--- config.mk ---
export PLATFORM = asap7
export DESIGN_NAME = role_trace_packer
export DESIGN_NICKNAME = d
export VERILOG_FILES = /design/src/rtl/role_trace_packer.sv
export SDC_FILE = /design/constraint.sdc
export NUM_CORES = 2
export LEC_CHECK = 0
export ABC_AREA = 1
export BUFFER_PORTS_ARGS = -buffer_cell BUFx2_ASAP7_75t_R
export CORE_ASPECT_RATIO = 1.5
export CORE_MARGIN = 1.5
export CORE_UTILIZATION = 64
export CORNER = TC
export DETAILED_ROUTE_END_ITERATION = 6
export GPL_TIMING_DRIVEN = 0
export HOLD_SLACK_MARGIN = 3.0
export PLACE_DENSITY = 0.87
export REMOVE_ABC_BUFFERS = 1
export SYNTH_ARGS = -nofsm -noshare
export SYNTH_HDL_FRONTEND = slang
export SYNTH_SLANG_ARGS = --single-unit
--- constraint.sdc ---
# times in ps, capacitances in fF
create_clock -name aclk -period 1340 [get_ports aclk]
set_clock_uncertainty 20 [all_clocks]
set_input_delay 134 -clock aclk [delete_from_list [all_inputs] [get_ports aclk]]
set_output_delay 134 -clock aclk [all_outputs]
set_load 1 [all_outputs]
--- src/rtl/role_trace_packer.sv ---
`default_nettype none
// ============================================================================
// Module      : role_trace_packer
// Description : Packs a narrow trace word stream into wide AXI-Stream beats
//               (OUT_W/IN_W words per beat, little-endian lanes). It frames
//               the beats into packets of PKT_BEATS and closes partial beats
//               or open packets on an idle timeout or on flush_req. tkeep
//               marks the valid bytes of every beat.
// Ports       : aclk, areset           clock, synchronous active-high reset
//               s_axis_trace_*         input word stream (tvalid/tready/tdata)
//               flush_req              one-cycle request to close beat+packet
//               m_axis_trace_*         output beats (tvalid/tready/tdata/
//                                      tkeep/tlast)
//               pkt_cnt                packets emitted (wraps at 2^32)
//               busy                   accumulator/packet/output occupied
// Revision    : 1.0 - initial release
// ============================================================================
module role_trace_packer #(
    parameter int unsigned IN_W      = 64,
    parameter int unsigned OUT_W     = 512,
    parameter int unsigned PKT_BEATS = 16,
    parameter int unsigned TIMEOUT   = 1024
) (
    input  logic                 aclk,
    input  logic                 areset,
    input  logic                 s_axis_trace_tvalid,
    output logic                 s_axis_trace_tready,
    input  logic [IN_W-1:0]      s_axis_trace_tdata,
    input  logic                 flush_req,
    output logic                 m_axis_trace_tvalid,
    input  logic                 m_axis_trace_tready,
    output logic [OUT_W-1:0]     m_axis_trace_tdata,
    output logic [OUT_W/8-1:0]   m_axis_trace_tkeep,
    output logic                 m_axis_trace_tlast,
    output logic [31:0]          pkt_cnt,
    output logic                 busy
);

    localparam int unsigned c_RATIO   = OUT_W / IN_W;
    localparam int unsigned c_LANE_B  = IN_W / 8;
    localparam int unsigned c_KEEP_W  = OUT_W / 8;
    localparam int unsigned c_CNT_W   = $clog2(c_RATIO + 1);
    localparam int unsigned c_BEAT_W  = (PKT_BEATS > 1) ? $clog2(PKT_BEATS) : 1;
    localparam int unsigned c_IDLE_W  = (TIMEOUT > 1) ? $clog2(TIMEOUT) : 1;
    localparam bit          c_TIMEOUT_EN = (TIMEOUT != 0);
    localparam logic [c_CNT_W-1:0]  c_CNT_FULL  = c_CNT_W'(c_RATIO);
    localparam logic [c_BEAT_W-1:0] c_BEAT_LAST = c_BEAT_W'(PKT_BEATS - 1);
    localparam logic [c_IDLE_W-1:0] c_IDLE_MAX  = c_IDLE_W'((TIMEOUT > 0) ? TIMEOUT - 1 : 0);

    // Registered state
    logic [OUT_W-1:0]    acc_q,       acc_d;
    logic [c_CNT_W-1:0]  acc_cnt_q,   acc_cnt_d;
    logic                out_valid_q, out_valid_d;
    logic [OUT_W-1:0]    out_data_q,  out_data_d;
    logic [c_KEEP_W-1:0] out_keep_q,  out_keep_d;
    logic                out_last_q,  out_last_d;
    logic [c_BEAT_W-1:0] beat_q,      beat_d;
    logic [c_IDLE_W-1:0] idle_q,      idle_d;
    logic                flush_pend_q, flush_pend_d;
    logic [31:0]         pkt_cnt_q,   pkt_cnt_d;
    logic                busy_q,      busy_d;

    // Combinational helpers
    logic                w_out_fire;
    logic                w_out_free;
    logic                w_acc_full;
    logic                w_s_ready;
    logic                w_in_fire;
    logic                w_active;
    logic                w_timeout;
    logic                w_flush;
    logic                w_last_beat;
    logic                w_load;
    logic [OUT_W-1:0]    w_merged;
    logic [c_CNT_W-1:0]  w_merged_cnt;
    logic [c_KEEP_W-1:0] w_part_keep;

    always_comb begin
        w_out_fire = out_valid_q & m_axis_trace_tready;
        // The output register can take a new beat if empty or draining now.
        w_out_free = ~out_valid_q | w_out_fire;
        w_acc_full = (acc_cnt_q == c_CNT_FULL);
        // A full accumulator that can hand off this cycle frees lane 0 for the
        // incoming word, so input only stalls when the hand-off is blocked.
        w_s_ready  = ~areset & ~flush_pend_q & (~w_acc_full | w_out_free);
        w_in_fire  = s_axis_trace_tvalid & w_s_ready;
        w_active   = (acc_cnt_q != '0) | (beat_q != '0);
        w_timeout  = c_TIMEOUT_EN & w_active & ~w_in_fire & (idle_q == c_IDLE_MAX);
        w_flush    = flush_pend_q | flush_req | w_timeout;
        w_last_beat = (beat_q == c_BEAT_LAST);
    end

    always_comb begin
        acc_d        = acc_q;
        acc_cnt_d    = acc_cnt_q;
        out_valid_d  = out_valid_q;
        out_data_d   = out_data_q;
        out_keep_d   = out_keep_q;
        out_last_d   = out_last_q;
        beat_d       = beat_q;
        w_load       = 1'b0;

        // Accumulator with the accepted word dropped into its lane.
        w_merged = acc_q;
        for (int k = 0; k < int'(c_RATIO); k++) begin
            if (w_in_fire && (acc_cnt_q == c_CNT_W'(k))) begin
                w_merged[k*IN_W +: IN_W] = s_axis_trace_tdata;
            end
        end
        w_merged_cnt = acc_cnt_q + c_CNT_W'(w_in_fire);

        // Byte mask of the lanes currently held in the accumulator.
        w_part_keep = '0;
        for (int k = 0; k < int'(c_RATIO); k++) begin
            if (c_CNT_W'(k) < acc_cnt_q) begin
                w_part_keep[k*c_LANE_B +: c_LANE_B] = '1;
            end
        end

        if (w_out_fire) begin
            out_valid_d = 1'b0;
        end

        if (w_acc_full) begin
            // Full beat parked behind a stalled output register.
            if (w_out_free) begin
                w_load     = 1'b1;
                out_data_d = acc_q;
                out_keep_d = '1;
                out_last_d = w_last_beat | w_flush;
                acc_d      = '0;
                acc_d[IN_W-1:0] = w_in_fire ? s_axis_trace_tdata : '0;
                acc_cnt_d  = c_CNT_W'(w_in_fire);
            end
        end else if (w_merged_cnt == c_CNT_FULL) begin
            // Final word of a beat accepted this cycle.
            if (w_out_free) begin
                w_load     = 1'b1;
                out_data_d = w_merged;
                out_keep_d = '1;
                out_last_d = w_last_beat | w_flush;
                acc_d      = '0;
                acc_cnt_d  = '0;
            end else begin
                acc_d      = w_merged;
                acc_cnt_d  = w_merged_cnt;
            end
        end else if (flush_pend_q && w_out_free && w_active) begin
            // Partial beat, or a null beat when the accumulator is empty:
            // unused lanes of the accumulator are always zero.
            w_load     = 1'b1;
            out_data_d = acc_q;
            out_keep_d = w_part_keep;
            out_last_d = 1'b1;
            acc_d      = '0;
            acc_cnt_d  = '0;
        end else begin
            acc_d      = w_merged;
            acc_cnt_d  = w_merged_cnt;
        end

        if (w_load) begin
            out_valid_d = 1'b1;
            beat_d      = out_last_d ? '0 : beat_q + c_BEAT_W'(1);
        end
    end

    always_comb begin
        if (w_load) begin
            flush_pend_d = 1'b0;
        end else if (flush_pend_q && !w_active) begin
            // Nothing buffered and no packet open: the flush has no effect.
            flush_pend_d = 1'b0;
        end else begin
            flush_pend_d = w_flush;
        end

        if (!c_TIMEOUT_EN || w_in_fire || w_flush || !w_active) begin
            idle_d = '0;
        end else begin
            idle_d = idle_q + c_IDLE_W'(1);
        end

        pkt_cnt_d = pkt_cnt_q + 32'(w_out_fire & out_last_q);
        busy_d    = (acc_cnt_d != '0) | (beat_d != '0) | out_valid_d;
    end

    always_ff @(posedge aclk) begin
        if (areset) begin
            acc_q        <= '0;
            acc_cnt_q    <= '0;
            out_valid_q  <= 1'b0;
            out_data_q   <= '0;
            out_keep_q   <= '0;
            out_last_q   <= 1'b0;
            beat_q       <= '0;
            idle_q       <= '0;
            flush_pend_q <= 1'b0;
            pkt_cnt_q    <= '0;
            busy_q       <= 1'b0;
        end else begin
            acc_q        <= acc_d;
            acc_cnt_q    <= acc_cnt_d;
            out_valid_q  <= out_valid_d;
            out_data_q   <= out_data_d;
            out_keep_q   <= out_keep_d;
            out_last_q   <= out_last_d;
            beat_q       <= beat_d;
            idle_q       <= idle_d;
            flush_pend_q <= flush_pend_d;
            pkt_cnt_q    <= pkt_cnt_d;
            busy_q       <= busy_d;
        end
    end

    assign s_axis_trace_tready = w_s_ready;
    assign m_axis_trace_tvalid = out_valid_q;
    assign m_axis_trace_tdata  = out_data_q;
    assign m_axis_trace_tkeep  = out_keep_q;
    assign m_axis_trace_tlast  = out_last_q;
    assign pkt_cnt             = pkt_cnt_q;
    assign busy                = busy_q;

endmodule
`default_nettype wire

==> summary.md <==
| Metric | Value |
|---|---|
| Status | finished clean |
| Cells after Synth | between 6k and 7k |
| Syn. warnings | 1 |
| Core ar. | around 1300 um^2 |
| Fin util | 72.4% |
| Hold slack | between 30 and 40 ps |
| Worst Path Required | 1400 ps |
| Number of routed nets with antenna violations | 0 |
| H-tree lvl count | 2 |
| Post-route DRC | 0 |
| Worst-Margin Slew | 289 ps |
| CP startpoint kind | input pin |
| Final Max Slew Viols | 0 |
| Number of global-route vias before repair | 55.8k |
| Final setup fails | 0 |
| CTS Buf Count | 54 |
| Clock transition at path regs | roughly 27 ps |
| Layout filler cell count | 5854 |
| Slew headroom | 9.82% |
| CTS tree | done |
| Clock Sinks | approximately 1.1k |
| Hpwl dp | roughly 15000 um |
| Placed cells | 7636 |
| Clk Latency, worst-skew pair | 97 ps |
| GRT overflow | 0 |
| Ports | 681 |
| Hold Path Class | register to register |
| Seq/Total Area, Yosys | 40.3% |
| Die X | 32.3 um |
| Hold buffers post-CTS | 0 |
| Fin nets | 7355 |
| Final period util | 78.0% |
| Port-buffer cells | 680 |
| First-pass DRT Iterations | 7 |
| IR drop worst, VDD | 1.63 mV |
| Minimum clock period after layout | between 1000 and 1500 ps |
| Routability cong. | 0.580 |
| CP arrival | 1105 ps |
| P&R area growth vs syn | 12.2% |
| Antenna diodes | 0 |
| Clk root buf | BUFx16f |
| Crit Path Max Fanout | 56 |
| WL final | 21200 um |
| Final TNS setup | 0 ps |
| Die height | 47.0 um |
| Die area | 1520 um^2 |
| Power per cell area | 2420 nW/um^2 |
| Via density | around 7.9 |
| CTS max path bufs | 3 |
| Post-CTS Resized | 0 |
| Wirelength per Cell | 2.74 um |
| Max Fclk | ~960 MHz |
| GRT Total Usage | between 15 and 20% |
| Setup CP Type | input pin to register |
| Initial Utilization | 64.5% |
| Syn avg cell area | roughly 0.12 um^2 |
| Vias | 61.5k |
| First-pass GRT wire length | ~32000 um |
| Synthesized flop and latch total | 1142 |
| Site Rows | 162 |
| RSZ-0062 raised after global routing | false |
| Static leakage | between 1000 and 1500 nW |
| Synthesized area | 826 um^2 |
| Post-CTS Setup Bufs | 0 |
| Iteration-0 DRC count of the detailed router | between 1k and 1.5k |
| Share of cells above drive strength 1 | between 20% and 30% |
| Hold Violations, Final | 0 |
| Largest net degree at the start of global routing | 110 |
| Post-synthesis cell type count | 29 |
| Max-cap violations | 0 |
| Worst setup EP type | register |
| Final Non-Filler Cells | 7737 |
==> cells in the final DEF, fill, tap and decap left out, types with 11 or more instances in the layout <==
master	n
BUFx12f	14
NAND3x1	11
INVx3	12
BUFx24	84
BUFx2	689
DFFHQNx1	1142
AOI211x1	66
AO21x1	975
AND2x2	88
AOI21x1	466
XOR2x2	15
BUFx16f	57
OAI21x1	13
BUFx6f	37
AND3x1	163
BUFx10	73
AOI221x1	64
NAND2x1	989
NOR2x1	179
INVx1	1165
OA21x2	973
==> metal layers <==
layer | GRT usage [%] | wire, um | vias up
M1 | - | - | 22800
M2 | 36.2 | 6620 | 33100
M3 | 34.3 | 10600 | 5155
M4 | 5.54 | 3430 | 525
M5 | 2.39 | 519 | 0
M6 | 0 | 0 | 0
M7 | 0 | 0 | -
==> worst max-delay path, stage by stage <==
cell	delay, ps
BUFx8	32
BUFx24	62
NOR2x1	41
OAI21x1	32
NOR2x2	64
BUFx16f	46
NAND2x2	18
INVx3	31
BUFx24	41
NAND2x2	43
BUFx16f	41
NAND2x2	35
AOI211x1	58
NOR2x2	62
BUFx12f	37
INVx5	27
BUFx24	45
AO21x1	44
AND2x2	20
==> cells by family (layout without fill, tap and decap cells) <==
group,Yosys count,count (layout),share of synthesized area [%]
AO/OA/AOI/OAI,2560,2560,32.2
flip-flops,1142,1142,40.3
XOR/XNOR,15,15,0.291
buffers and inverters,1773,2155,11.6
AND/OR/NAND/NOR,1459,1459,15.7
==> state kept, by name, summed over array words and instances, names as in the netlist <==
name	flops
m_axis_trace_tvalid	1
beat_q	4
pkt_cnt	32
acc_cnt_q	4
acc_q	512
m_axis_trace_tdata	512
idle_q	10
busy	1
flush_pend_q	1
m_axis_trace_tlast	1
m_axis_trace_tkeep	64
==> metrics by stage <==
step / setup slack (ps) / instance area, um^2 / total power, mW
5_1_grt: 296 / 926 / 2.28
6_report: 295 / 926 / 2.24
2_1_floorplan: -3101 / 782 / 1.36
3_3_place_gp: -8009 / 843 / 1.51
3_5_place_dp: 299 / 897 / 1.45
4_1_cts: 386 / 926 / 2.24
==> report_power, final <==
| part | total, mW | internal (mW) | switching (mW) |
|---|---|---|---|
| combinational | 0.313 | 0.144 | 0.168 |
| sequential | 1.10 | 1.08 | 0.0200 |
| clock | 0.829 | 0.470 | 0.359 |
==> path summary, 6_finish.rpt <==
path | from | end | slack (ps) | cells past startpoint
setup / recovery | areset | acc_q[476] | 295 | 19
hold / removal | m_axis_trace_tdata[42] | m_axis_trace_tdata[42] | 32 | 1
setup reg to reg | m_axis_trace_tvalid | m_axis_trace_tdata[476] | 347 | 19
hold reg to reg | m_axis_trace_tdata[42] | m_axis_trace_tdata[42] | 32 | 1
==> cell usage after synthesis, drive strengths merged <==
library cell | count | area, um^2
OR3 | 7 | 0.612
AND2 | 88 | 7.70
BUF | 599 | 44.0
OA21 | 973 | 99.3
AND5 | 2 | 0.233
OAI21 | 13 | 1.52
DFFHQN | 1142 | 333
AND4 | 7 | 0.714
NAND3 | 11 | 1.76
NOR3 | 4 | 0.642
OA211 | 1 | 0.117
XOR2 | 15 | 2.41
INV | 1174 | 51.4
NAND2 | 992 | 87.0
AND3 | 163 | 14.3
NOR2 | 184 | 16.3
AOI21 | 466 | 54.4
AOI211 | 66 | 11.5
AOI221 | 64 | 13.1
AO21 | 975 | 85.3
OR2 | 1 | 0.0875
OAI22 | 2 | 0.292
==> area by class of cell <==
class | count | area (um^2) | area share [%]
sequential | 1142 | 333 | 35.9
tap | 406 | 11.8 | 1.28
timing repair buffer | 880 | 103 | 11.1
inverter | 1174 | 51.7 | 5.59
clock buffer | 84 | 28.0 | 3.02
multi-input combinational | 4034 | 397 | 42.9
clock inverter | 17 | 1.84 | 0.198
(Power assumes the default switching activity.)
